<file path="src/rtl/scan_chain_loader.sv">
// Scan-chain configuration loader: accepts words over valid/ready, shifts them MSB-first
// onto the chain with a generated shift clock. Tail readback is built when SCAN_READBACK_EN is defined.
module scan_chain_loader #(
    parameter int unsigned CHAIN_LEN = 64,
    parameter int unsigned WORD_W    = 8
) (
    input  logic              ctrl_clk,
    input  logic              rst_n,
    input  logic              start,
    input  logic [WORD_W-1:0] in_data,
    input  logic              in_valid,
    output logic              in_ready,
    output logic              scan_clk,
    output logic              scan_out,
    input  logic              scan_in,
    output logic              busy,
    output logic              done,
    output logic [WORD_W-1:0] rb_data,
    output logic              rb_valid
);
    localparam int unsigned CNT_W = $clog2(CHAIN_LEN + 1);
    localparam int unsigned WB_W  = $clog2(WORD_W + 1);

    typedef enum logic [2:0] {
        S_IDLE,
        S_LOAD,
        S_SHIFT_LO,
        S_SHIFT_HI,
        S_DONE
    } state_t;

    state_t            r_state;
    logic [WORD_W-1:0] r_shift;
    logic [CNT_W-1:0]  r_bit_cnt;
    logic [WB_W-1:0]   r_word_bits;
    logic              r_in_ready;
    logic              r_scan_clk;
    logic              r_scan_out;
    logic              r_busy;
    logic              r_done;

    logic [WORD_W-1:0] w_shift_nxt;
    logic [CNT_W-1:0]  w_bit_cnt_nxt;
    logic [WB_W-1:0]   w_word_bits_nxt;
    logic              w_last_bit;
    logic              w_word_end;

    assign w_shift_nxt     = r_shift << 1;
    assign w_bit_cnt_nxt   = r_bit_cnt + CNT_W'(1);
    assign w_word_bits_nxt = r_word_bits + WB_W'(1);
    assign w_last_bit      = (w_bit_cnt_nxt == CNT_W'(CHAIN_LEN));
    assign w_word_end      = (w_word_bits_nxt == WB_W'(WORD_W));

    // Main sequencer; scan_out is updated only on entry to SHIFT_LO so it is stable across the scan_clk high phase.
    always_ff @(posedge ctrl_clk or negedge rst_n) begin
        if (!rst_n) begin
            r_state     <= S_IDLE;
            r_shift     <= '0;
            r_bit_cnt   <= '0;
            r_word_bits <= '0;
            r_in_ready  <= 1'b0;
            r_scan_clk  <= 1'b0;
            r_scan_out  <= 1'b0;
            r_busy      <= 1'b0;
            r_done      <= 1'b0;
        end else begin
            case (r_state)
                S_IDLE: begin
                    if (start) begin
                        r_state    <= S_LOAD;
                        r_bit_cnt  <= '0;
                        r_in_ready <= 1'b1;
                        r_busy     <= 1'b1;
                    end
                end
                S_LOAD: begin
                    if (in_valid && r_in_ready) begin
                        r_state     <= S_SHIFT_LO;
                        r_shift     <= in_data;
                        r_word_bits <= '0;
                        r_scan_out  <= in_data[WORD_W-1];
                        r_in_ready  <= 1'b0;
                    end
                end
                S_SHIFT_LO: begin
                    r_state    <= S_SHIFT_HI;
                    r_scan_clk <= 1'b1;
                end
                S_SHIFT_HI: begin
                    r_scan_clk  <= 1'b0;
                    r_bit_cnt   <= w_bit_cnt_nxt;
                    r_word_bits <= w_word_bits_nxt;
                    r_shift     <= w_shift_nxt;
                    if (w_last_bit) begin
                        r_state <= S_DONE;
                        r_done  <= 1'b1;
                    end else if (w_word_end) begin
                        r_state    <= S_LOAD;
                        r_in_ready <= 1'b1;
                    end else begin
                        r_state    <= S_SHIFT_LO;
                        r_scan_out <= w_shift_nxt[WORD_W-1];
                    end
                end
                S_DONE: begin
                    r_state <= S_IDLE;
                    r_done  <= 1'b0;
                    r_busy  <= 1'b0;
                end
                default: begin
                    r_state    <= S_IDLE;
                    r_in_ready <= 1'b0;
                    r_scan_clk <= 1'b0;
                    r_busy     <= 1'b0;
                    r_done     <= 1'b0;
                end
            endcase
        end
    end

    assign in_ready = r_in_ready;
    assign scan_clk = r_scan_clk;
    assign scan_out = r_scan_out;
    assign busy     = r_busy;
    assign done     = r_done;

`ifdef SCAN_READBACK_EN
    logic [WORD_W-1:0] r_rb_shift;
    logic [WORD_W-1:0] r_rb_data;
    logic              r_rb_valid;
    logic [WORD_W-1:0] w_rb_shift_nxt;

    assign w_rb_shift_nxt = (r_rb_shift << 1) | WORD_W'(scan_in);

    // Tail is sampled in SHIFT_LO, before the chain sees this bit's capture edge.
    always_ff @(posedge ctrl_clk or negedge rst_n) begin
        if (!rst_n) begin
            r_rb_shift <= '0;
            r_rb_data  <= '0;
            r_rb_valid <= 1'b0;
        end else begin
            r_rb_valid <= 1'b0;
            if (r_state == S_SHIFT_LO) begin
                r_rb_shift <= w_rb_shift_nxt;
                if (r_word_bits == WB_W'(WORD_W - 1)) begin
                    r_rb_data  <= w_rb_shift_nxt;
                    r_rb_valid <= 1'b1;
                end
            end else if (r_state == S_SHIFT_HI && w_last_bit && !w_word_end) begin
                // Partial final word: left-align, stale upper bits shift out and zeros fill the bottom.
                r_rb_data  <= r_rb_shift << (WORD_W - 32'(w_word_bits_nxt));
                r_rb_valid <= 1'b1;
            end
        end
    end

    assign rb_data  = r_rb_data;
    assign rb_valid = r_rb_valid;
`else
    logic w_unused_scan_in;
    assign w_unused_scan_in = scan_in;
    assign rb_data          = '0;
    assign rb_valid         = 1'b0;
`endif

endmodule

</file>
<file path="config.mk">
export PLATFORM = ihp-sg13g2
export DESIGN_NAME = scan_chain_loader
export DESIGN_NICKNAME = d
export VERILOG_FILES = /design/src/rtl/scan_chain_loader.sv
export SDC_FILE = /design/constraint.sdc
export NUM_CORES = 1
export LEC_CHECK = 0
export BUFFER_PORTS_ARGS = -buffer_cell sg13g2_buf_2
export CORE_MARGIN = 24
export CORE_UTILIZATION = 60
export DETAILED_ROUTE_END_ITERATION = 12
export PLACE_DENSITY = 0.83
export SKIP_LAST_GASP = 1
export SLEW_MARGIN = 0
export SYNTH_ARGS = -nofsm -noshare
export SYNTH_HDL_FRONTEND = slang
export SYNTH_SLANG_ARGS = --single-unit
export TNS_END_PERCENT = 1
</file>
<file path="constraint.sdc">
create_clock -name ctrl_clk -period 3.35 [get_ports ctrl_clk]
set_input_delay 0.1675 -clock ctrl_clk [delete_from_list [all_inputs] [get_ports ctrl_clk]]
set_output_delay 0.1675 -clock ctrl_clk [all_outputs]
set_load 0.005 [all_outputs]
</file>
==> results.py, run 1 <==
metrics = {
    "die": {
        "die_w_um": 114,
        "initial_core_util": 0.653,
        "coreArea_um2": 3980,
        "io_pins": 27,
        "std_cell_rows": 16,
        "die_y_um": 114,
        "nWellTaps": 0,
        "die_area_um2": 12900,
    },
    "detailed_routing": {
        "dr.pass1.iters": 4,
        "ant_nets": 0,
        "viasPerCell": 6.43,
        "drcViolationCount": 0,
        "routedWlPerCell_um": 26.4,
        "drt-total-wl_mm": 4.44,
        "drtIter0Drc": 166,
        "vias": 1081,
    },
    "synthesis": {
        "avgSynthCellArea_um2": 18.2,
        "synthCells": 143,
        "ys_types": 28,
        "yosysTopAreaCellShare": 0.491,
        "syn_area_um2": 2600,
        "yosys-top-cells-area": "dfrbpq_1 49%, mux2_1 10%, a21o_1 4.4%",
        "yosysSeqAreaShare": 0.491,
        "synth_area_leader_cell": "dfrbpq_1",
        "synth_seq_cells": 26,
        "ys.warnings.count": 1,
    },
    "cts": {
        "path_clk_slew_ps": 80,
        "cts_tree": "done",
        "cts_hold_buf": 0,
        "insertion_delay_ps": 210,
        "clk_path_buf_depth": 2,
        "htree_levels": 2,
        "ctsResizeCount": 0,
        "clock_sinks": 26,
        "postCtsSetupBuffers": 0,
        "cts_made_buffers": 5,
        "ctsRootBufferMaster": "buf_2",
    },
    "sta": {
        "min_period_over_period": 0.400,
        "setup_violations": 0,
        "hold_violations": 0,
        "min_period_ps": 1340,
        "drv_slew": 0,
        "fmax_mhz": 745,
        "worstMarginPinSlew_ps": 251,
        "slew_headroom": 0.900,
        "rsz0062_at_grt": "no",
        "setup_tns_ps": 0,
        "drv_fanout": 0,
        "finalClockSkew_ps": 7.10,
    },
    "worst_setup_path": {
        "crit_type": "reg -> reg",
        "crit_required_ps": 3460,
        "reg2reg_to": "scan_out",
        "worstSetupStartpoint": "r_state[1]",
        "end_kind": "register",
        "r2r-start": "r_state[1]",
        "worstSetupEndpoint": "scan_out",
        "path_max_fanout": 8,
        "r2r_slack_ps": 2010,
        "ff2ff_path_depth": 6,
        "critPathLaunchType": "register",
        "arrival_ps": 1450,
    },
    "final_layout": {
        "final_common_cell": "dfrbpq_1",
        "drive_above_1_share": 0.143,
        "syn_to_final_growth_pct": 5.03,
        "register_area_um2": 1270,
        "nFillCells": 194,
        "layout_common_cells": "26 x dfrbpq_1, 21 x buf_2, 15 x mux2_1",
        "n_antenna_cell": 0,
        "fin_nets": 181,
        "multi_input_area_um2": 1070,
    },
    "global_routing": {
        "grt_max_degree": 9,
        "grt.overflow.total": 0,
        "antenna_found_initial": 0,
        "gr-usage-all-layers": 0.0493,
        "first_global_vias": 1133,
        "grt_pass1_wl_mm": 6.92,
    },
    "placement": {
        "routabilityCongestion": 0.558,
        "io_buffer_count": 16,
        "dp_hpwl_mm": 3.48,
    },
    "power": {
        "power_w": 0.000512,
        "ir_drop_uv": 846,
        "leakagePower_nw": 90.1,
        "p_per_area_nw_per_um2": 188,
    },
    "flow_run": {
        "drv_cap": 0,
    },
    "run_status": {
        "run_status": "completed",
    },
    "worst_hold_path": {
        "hold_path_class": "in -> reg",
    },
}
==> registers in the layout, summed over array words and instances (netlist names) <==
name         count
r_bit_cnt        7
done             1
busy             1
r_shift          7
r_state          3
in_ready         1
r_word_bits      4
scan_out         1
scan_clk         1
==> cell type report <==
type	instances	area share
Sequential cell	26	0.467
Multi-Input combinational cell	93	0.391
Timing Repair Buffer	25	0.0772
Tie cell	9	0.0240
Inverter	8	0.0206
Clock buffer	5	0.0166
Clock inverter	2	0.00399
==> cell usage after synthesis <==
cell       n
nor4_2     1
inv_1      7
o21ai_1   11
nor2b_1    3
nor2_1     6
and4_1     1
inv_8      1
nor3_1     5
a221oi_1   3
nand2_1    8
and2_1     1
nor4_1     1
buf_16     2
nand2b_1   5
a21oi_1    6
tielo      1
nand3_1    9
xor2_1     2
buf_2      1
mux2_1    15
buf_1     11
dfrbpq_1  26
buf_4      1
nand4_1    1
or3_1      2
mux2_2     1
a21o_1     9
nand3b_1   3
==> stage by stage <==
| step | hold slack, ps | cell area (um^2) | std cells | util | worst slack [ps] |
|---|---|---|---|---|---|
| 6_report | 123 | 2730 | 168 | 0.686 | 2010 |
| 5_1_grt | 113 | 2730 | 168 | 0.686 | 1890 |
| 4_1_cts | 120 | 2730 | 168 | 0.686 | 2030 |
| 3_5_place_dp | 289 | 2670 | 161 | 0.672 | 2060 |
| 3_3_place_gp | 285 | 2670 | 161 | 0.672 | 2080 |
| 2_1_floorplan | 265 | 2650 | 151 | - | 2230 |
==> worst min path at each step <==
stage,depth (start not counted),endpoint,from
global placement,2,busy,busy
detailed placement,2,busy,busy
finish,3,r_shift[0],in_data[0]
CTS,3,r_shift[0],in_data[0]
floorplan,0,busy,rst_n
global route,3,r_shift[0],in_data[0]
==> kinds of logic (layout without fill, tap and decap cells) <==
family | after synthesis | count (layout) | synth area share
DFF | 26 | 26 | 0.491
xor gates and xnor gates | 2 | 2 | 0.0112
AOI/OAI and AO/OA | 29 | 29 | 0.120
muxes | 16 | 16 | 0.113
and+or+nand+nor | 46 | 46 | 0.166
other | 1 | 9 | 0.00280
buffers and inverters | 23 | 40 | 0.0964
==> metal layers <==
metal | wire [um] | GRT usage | up-vias
Metal2 | 2430 | 0.133 | 486
Metal4 | 203 | 0.000746 | 0
Metal3 | 1810 | 0.0712 | 43
Metal5 | 0 | 0 | -
Metal1 | - | - | 552
==> power by group <==
part | internal [W] | total (W) | switching [W]
sequential | 0.000402 | 0.000402 | 0
clock | 0.0000319 | 0.0000987 | 0.0000667
combinational | 0.00000429 | 0.0000114 | 0.00000707
==> critical path: stages, from the launching register on <==
cell and delay [ps]:
dfrbpq_1 280, nand3b_1 270, buf_1 200, or3_1 200, inv_1 80, nor3_1 70
mux2_1 140
(Power assumes the default switching activity.)
==> run 2, diff against run 1 <==
--- a/config.mk
+++ b/config.mk
@@ -7,9 +7,9 @@
 export LEC_CHECK = 0
 export BUFFER_PORTS_ARGS = -buffer_cell sg13g2_buf_2
 export CORE_MARGIN = 24
-export CORE_UTILIZATION = 60
+export CORE_UTILIZATION = 56
 export DETAILED_ROUTE_END_ITERATION = 12
-export PLACE_DENSITY = 0.83
+export PLACE_DENSITY = 0.78
 export SKIP_LAST_GASP = 1
 export SLEW_MARGIN = 0
 export SYNTH_ARGS = -nofsm -noshare
==> constraint.sdc (replaced) <==
create_clock -name ctrl_clk -period 1.3 [get_ports ctrl_clk]
set_input_delay 0.065 -clock ctrl_clk [delete_from_list [all_inputs] [get_ports ctrl_clk]]
set_output_delay 0.065 -clock ctrl_clk [all_outputs]
set_load 0.005 [all_outputs]
==> run 2 against run 1 <==
Effect of this change: sequential share of layout area decreased by 0.49 points; die area increased by 4.1%; register-to-register slack got worse by 1900 ps; critical path type unchanged.
==> results.py, run 2 (same netlist as run 1, synthesis figures left out) <==
metrics = {
    "placement": {
        "pre_cts_ws_ps": 132,
        "io_buffer_count": 16,
        "dp_hpwl_mm": 3.56,
        "routabilityCongestion": 0.560,
        "post_dp_cell_area_um2": 2700,
    },
    "die": {
        "initial_core_util": 0.597,
        "die_y_um": 116,
        "nWellTaps": 0,
        "io_pins": 27,
        "std_cell_rows": 17,
        "die_w_um": 116,
        "coreArea_um2": 4350,
        "die_area_um2": 13500,
    },
    "sta": {
        "fmax_mhz": 836,
        "min_period_ps": 1200,
        "drv_fanout": 0,
        "rsz0062_at_grt": "no",
        "hold_violations": 0,
        "worstMarginPinSlew_ps": 234,
        "slew_headroom": 0.907,
        "setup_violations": 0,
        "finalClockSkew_ps": 9.64,
        "setup_slack_ps": 104,
        "drv_slew": 0,
        "setup_tns_ps": 0,
        "min_period_over_period": 0.920,
    },
    "cts": {
        "ctsResizeCount": 0,
        "postCtsSetupBuffers": 0,
        "insertion_delay_ps": 210,
        "htree_levels": 2,
        "clk_path_buf_depth": 2,
        "clock_sinks": 26,
        "ctsRootBufferMaster": "buf_2",
        "cts_hold_buf": 0,
        "cts_made_buffers": 5,
        "path_clk_slew_ps": 80,
        "cts_tree": "done",
    },
    "worst_setup_path": {
        "crit_required_ps": 1390,
        "critPathBufInv": 1,
        "ff2ff_path_depth": 5,
        "critPathLaunchType": "register",
        "end_kind": "register",
        "worstSetupEndpoint": "scan_out",
        "arrival_ps": 1290,
        "path_max_fanout": 6,
        "slowest_stage": "dfrbpq_1",
        "worstSetupStartpoint": "r_state[0]",
        "path_cells": "buf_1 > nor2b_1 > nand2_1 > nor3_1 > mux2_1",
        "crit_type": "reg -> reg",
        "r2r_slack_ps": 100,
        "r2r-start": "r_state[0]",
        "critPathMaxStageDelay_ps": 290,
        "critPathTopFamily": "simple AND/OR/NAND/NOR gates",
        "reg2reg_to": "scan_out",
        "crit_cells": 5,
    },
    "global_routing": {
        "antenna_found_initial": 0,
        "first_global_vias": 1125,
        "grt_max_degree": 9,
        "grt.overflow.total": 0,
        "grt_pass1_wl_mm": 7.24,
        "gr-usage-all-layers": 0.0473,
    },
    "power": {
        "ir_drop_uv": 3620,
        "p_per_area_nw_per_um2": 477,
        "leakagePower_nw": 113,
        "power_w": 0.00132,
    },
    "detailed_routing": {
        "viasPerCell": 6.09,
        "routedWlPerCell_um": 25.9,
        "drcViolationCount": 0,
        "dr.pass1.iters": 4,
        "drtIter0Drc": 68,
        "vias": 1048,
        "drt-total-wl_mm": 4.46,
        "ant_nets": 0,
    },
    "flow_run": {
        "drv_cap": 0,
    },
    "final_layout": {
        "final_area_um2": 2760,
        "layout_common_cells": "26 x dfrbpq_1, 21 x buf_2, 15 x mux2_1",
        "final_common_cell": "dfrbpq_1",
        "drive_above_1_share": 0.140,
        "syn_to_final_growth_pct": 6.15,
        "fin_nets": 185,
        "n_antenna_cell": 0,
        "reg_top3": "r_bit_cnt (7), r_shift (7), r_word_bits (4)",
        "postLayoutCoreUtil": 0.634,
    },
    "worst_hold_path": {
        "hold_path_class": "in -> reg",
    },
    "run_status": {
        "run_status": "completed",
    },
}
-- run 2: changes by cell type in the layout (fill, tap and decap cells not counted), sizes merged --
cell,change
buf,+4
-- run 2: worst min-delay path by stage --
stage | from | end | slack, ps | cells after the start
6_report | in_data[0] | r_shift[0] | 30 | 3
5_1_grt | in_data[0] | r_shift[0] | 5 | 3
4_1_cts | in_data[0] | r_shift[0] | 20 | 3
3_5_place_dp | in_data[0] | r_shift[0] | 260 | 3
3_3_place_gp | in_data[0] | r_shift[0] | 240 | 3
2_1_floorplan | rst_n | busy | 160 | 0
-- run 2: area by class of cell --
class | count | area (um^2)
tie cells | 9 | 65.3
clock inverters | 2 | 10.9
inverters | 8 | 56.2
multi-input cells | 93 | 1070
clock buffers | 5 | 45.4
flip-flops and latches | 26 | 1270
repair buffers | 29 | 240
fillers | 215 | 1590
-- run 2: per-layer routing --
metal	wire, um	track usage	vias to the layer above
Metal3	1850	0.0723	13
Metal4	51	0	0
Metal2	2560	0.123	475
Metal5	0	0	-
Metal1	-	-	560
-- run 2: power breakdown --
| part | switching (W) | total, W | internal [W] |
|---|---|---|---|
| registers | 0 | 0.00104 | 0.00104 |
| clock network | 0.000165 | 0.000247 | 0.0000821 |
| logic | 0.0000191 | 0.0000302 | 0.0000111 |
| total | 0.000184 | 0.00132 | 0.00113 |
-- run 2: tightest hold or removal path, stage by stage --
cell and delay [ps]:
buf_2 60, nand2_1 30, a21oi_1 50
-- run 2: through the flow --
step / std cells / hold WS, ps
2_1_floorplan: 151 / 162
5_1_grt: 172 / 5.37
6_report: 172 / 26.4
3_5_place_dp: 165 / 256
4_1_cts: 172 / 23.0
3_3_place_gp: 165 / 243
==> run 3, diff against run 2 <==
--- a/config.mk
+++ b/config.mk
@@ -5,9 +5,10 @@
 export SDC_FILE = /design/constraint.sdc
 export NUM_CORES = 1
 export LEC_CHECK = 0
+export ABC_AREA = 1
 export BUFFER_PORTS_ARGS = -buffer_cell sg13g2_buf_2
 export CORE_MARGIN = 24
-export CORE_UTILIZATION = 56
+export CORE_UTILIZATION = 55
 export DETAILED_ROUTE_END_ITERATION = 12
 export PLACE_DENSITY = 0.78
 export SKIP_LAST_GASP = 1
==> run 3 against run 2 <==
Effect of this change: first-iteration DRC count is 15% higher; cell count is 15% higher; sequential power is 51% higher; via count is 5.6% higher; die area is 3.3% lower; area after synthesis is 7.3% lower; sequential cell count stayed put; synthesized cell count is 17% higher; critical path type unchanged; critical endpoint is now r_shift[3].
==> results.py, run 3 <==
metrics = {
    "synthesis": {
        "yosysTopAreaCellShare": 0.529,
        "synth_area_leader_cell": "dfrbpq_1",
        "ys_types": 20,
        "ys.warnings.count": 1,
        "syn_area_um2": 2410,
        "synth_flop_cell": "dfrbpq_1",
        "synth_seq_cells": 26,
        "yosysSeqAreaShare": 0.529,
        "synth_common_cells": "35 x nand2_1, 26 x dfrbpq_1, 21 x inv_1, 21 x o21ai_1",
        "yosys-top-cells-area": "dfrbpq_1 53%, nand2_1 11%, o21ai_1 7.9%",
        "yosysMostFrequentCell": "nand2_1",
        "synthCells": 168,
        "avgSynthCellArea_um2": 14.3,
    },
    "final_layout": {
        "drive_above_1_share": 0.137,
        "register_area_um2": 1270,
        "layout_common_cells": "35 x nand2_1, 26 x dfrbpq_1, 23 x inv_1",
        "syn_to_final_growth_pct": 10.1,
        "nFillCells": 204,
        "final_common_cell": "nand2_1",
        "fin_nets": 210,
        "multi_input_area_um2": 905,
        "n_antenna_cell": 0,
        "reg_top3": "r_bit_cnt (7), r_shift (7), r_word_bits (4)",
    },
    "detailed_routing": {
        "dr.pass1.iters": 4,
        "drt-total-wl_mm": 4.01,
        "viasPerCell": 5.62,
        "drcViolationCount": 0,
        "ant_nets": 0,
        "vias": 1107,
        "drtIter0Drc": 78,
        "routedWlPerCell_um": 20.4,
    },
    "sta": {
        "fmax_mhz": 861,
        "min_period_ps": 1160,
        "finalClockSkew_ps": 11.8,
        "setup_tns_ps": 0,
        "slew_headroom": 0.870,
        "drv_fanout": 0,
        "setup_violations": 0,
        "rsz0062_at_grt": "no",
        "min_period_over_period": 0.893,
        "drv_slew": 0,
        "hold_violations": 0,
        "worstMarginPinSlew_ps": 325,
        "setup_slack_ps": 138,
    },
    "die": {
        "initial_core_util": 0.605,
        "io_pins": 27,
        "die_w_um": 114,
        "nWellTaps": 0,
        "coreArea_um2": 3980,
        "die_y_um": 114,
        "std_cell_rows": 16,
        "die_area_um2": 13000,
    },
    "cts": {
        "ctsResizeCount": 0,
        "htree_levels": 2,
        "ctsRootBufferMaster": "buf_2",
        "postCtsSetupBuffers": 0,
        "path_clk_slew_ps": 70,
        "cts_hold_buf": 0,
        "cts_tree": "done",
        "insertion_delay_ps": 210,
        "cts_made_buffers": 5,
        "clock_sinks": 26,
        "clk_path_buf_depth": 2,
    },
    "placement": {
        "routabilityCongestion": 0.513,
        "pre_cts_ws_ps": 140,
        "dp_hpwl_mm": 3.20,
        "io_buffer_count": 16,
    },
    "power": {
        "leakagePower_nw": 94.4,
        "power_w": 0.00257,
        "ir_drop_uv": 24800,
        "p_per_area_nw_per_um2": 970,
    },
    "run_status": {
        "run_status": "completed",
    },
    "worst_setup_path": {
        "critPathMaxStageDelay_ps": 220,
        "path_cells": "inv_1 > nor3_2 > buf_1 > buf_1 > nor2b_1 > a21oi_1 > o21ai_1",
        "arrival_ps": 1260,
        "critPathTopFamily": "buffers and inverters",
        "crit_required_ps": 1400,
        "path_max_fanout": 7,
        "end_kind": "register",
        "critPathLaunchType": "register",
        "slowest_stage": "dfrbpq_1",
        "crit_type": "reg -> reg",
        "critPathBufInv": 3,
        "crit_path_frequent_cell": "buf_1",
    },
    "flow_run": {
        "drv_cap": 0,
    },
    "global_routing": {
        "grt.overflow.total": 0,
        "grt_max_degree": 9,
        "first_global_vias": 1161,
        "grt_pass1_wl_mm": 6.51,
        "gr-usage-all-layers": 0.0467,
        "antenna_found_initial": 0,
    },
    "worst_hold_path": {
        "hold_path_class": "in -> reg",
    },
}
[run 3: changes by cell type after synthesis, sizes merged, moves of 4 or more]
| cell | before | now |
|---|---|---|
| nand2 | 8 | 35 |
| mux2 | 16 | 0 |
| inv | 8 | 22 |
| o21ai | 11 | 21 |
| nor2 | 6 | 15 |
| a21o | 9 | 1 |
| a21oi | 6 | 13 |
| nand3 | 9 | 5 |
[run 3: worst paths after layout]
path | start | slack, ps | cells after the start | end
worst max-delay path | r_state[1] | 140 | 7 | r_shift[3]
worst min-delay path | in_data[0] | 30 | 3 | r_shift[0]
worst max register to register | r_state[1] | 140 | 7 | r_shift[3]
worst min register to register | scan_out | 300 | 2 | scan_out
max in group asynchronous | rst_n | 930 | 2 | scan_clk
min in group asynchronous | rst_n | 60 | 1 | r_shift[4]
[run 3: worst register-to-register path, stage delays in order, from the launching register on]
cell      delay (ps)
dfrbpq_1         220
inv_1             60
nor3_2           220
buf_1            170
buf_1            170
nor2b_1           70
a21oi_1           90
o21ai_1           60
[run 3: layout make-up]
class | instances | area share
sequential | 26 | 0.481
multi-input combinational | 106 | 0.342
timing repair buffer | 27 | 0.0856
inverter | 22 | 0.0459
tie | 9 | 0.0247
clock buffer | 5 | 0.0171
clock inverter | 2 | 0.00411
[run 3: power breakdown]
group / switching (W) / total [W] / internal, W
sequential: 0.000102 / 0.00157 / 0.00147
clock: 0.000160 / 0.000242 / 0.0000820
combinational: 0.000473 / 0.000754 / 0.000281
[run 3: per-layer routing]
layer	vias to the layer above	wire length, um	share of wire	global-route usage
Metal1	593	-	-	-
Metal2	493	1920	0.48	0.107
Metal3	21	2010	0.50	0.0822
Metal4	0	81	0.020	0
Metal5	-	0	0	0
[run 3: logic make-up after synthesis]
logic type | synth area share
XOR/XNOR | 0.00603
AND/OR/NAND/NOR | 0.234
buffers and inverters | 0.0943
other | 0.00302
AO/OA/AOI/OAI | 0.133
flip-flops | 0.529
[run 3: per-stage QoR]
| step | instance area, um^2 | hold WS, ps | cells | utilization |
|---|---|---|---|---|
| 2_1_floorplan | 2460 | 162 | 176 | - |
| 3_3_place_gp | 2590 | 251 | 190 | 0.650 |
| 3_5_place_dp | 2590 | 260 | 190 | 0.650 |
| 4_1_cts | 2640 | 28.2 | 197 | 0.664 |
| 5_1_grt | 2650 | 15.7 | 197 | 0.666 |
| 6_report | 2650 | 33.2 | 197 | 0.666 |
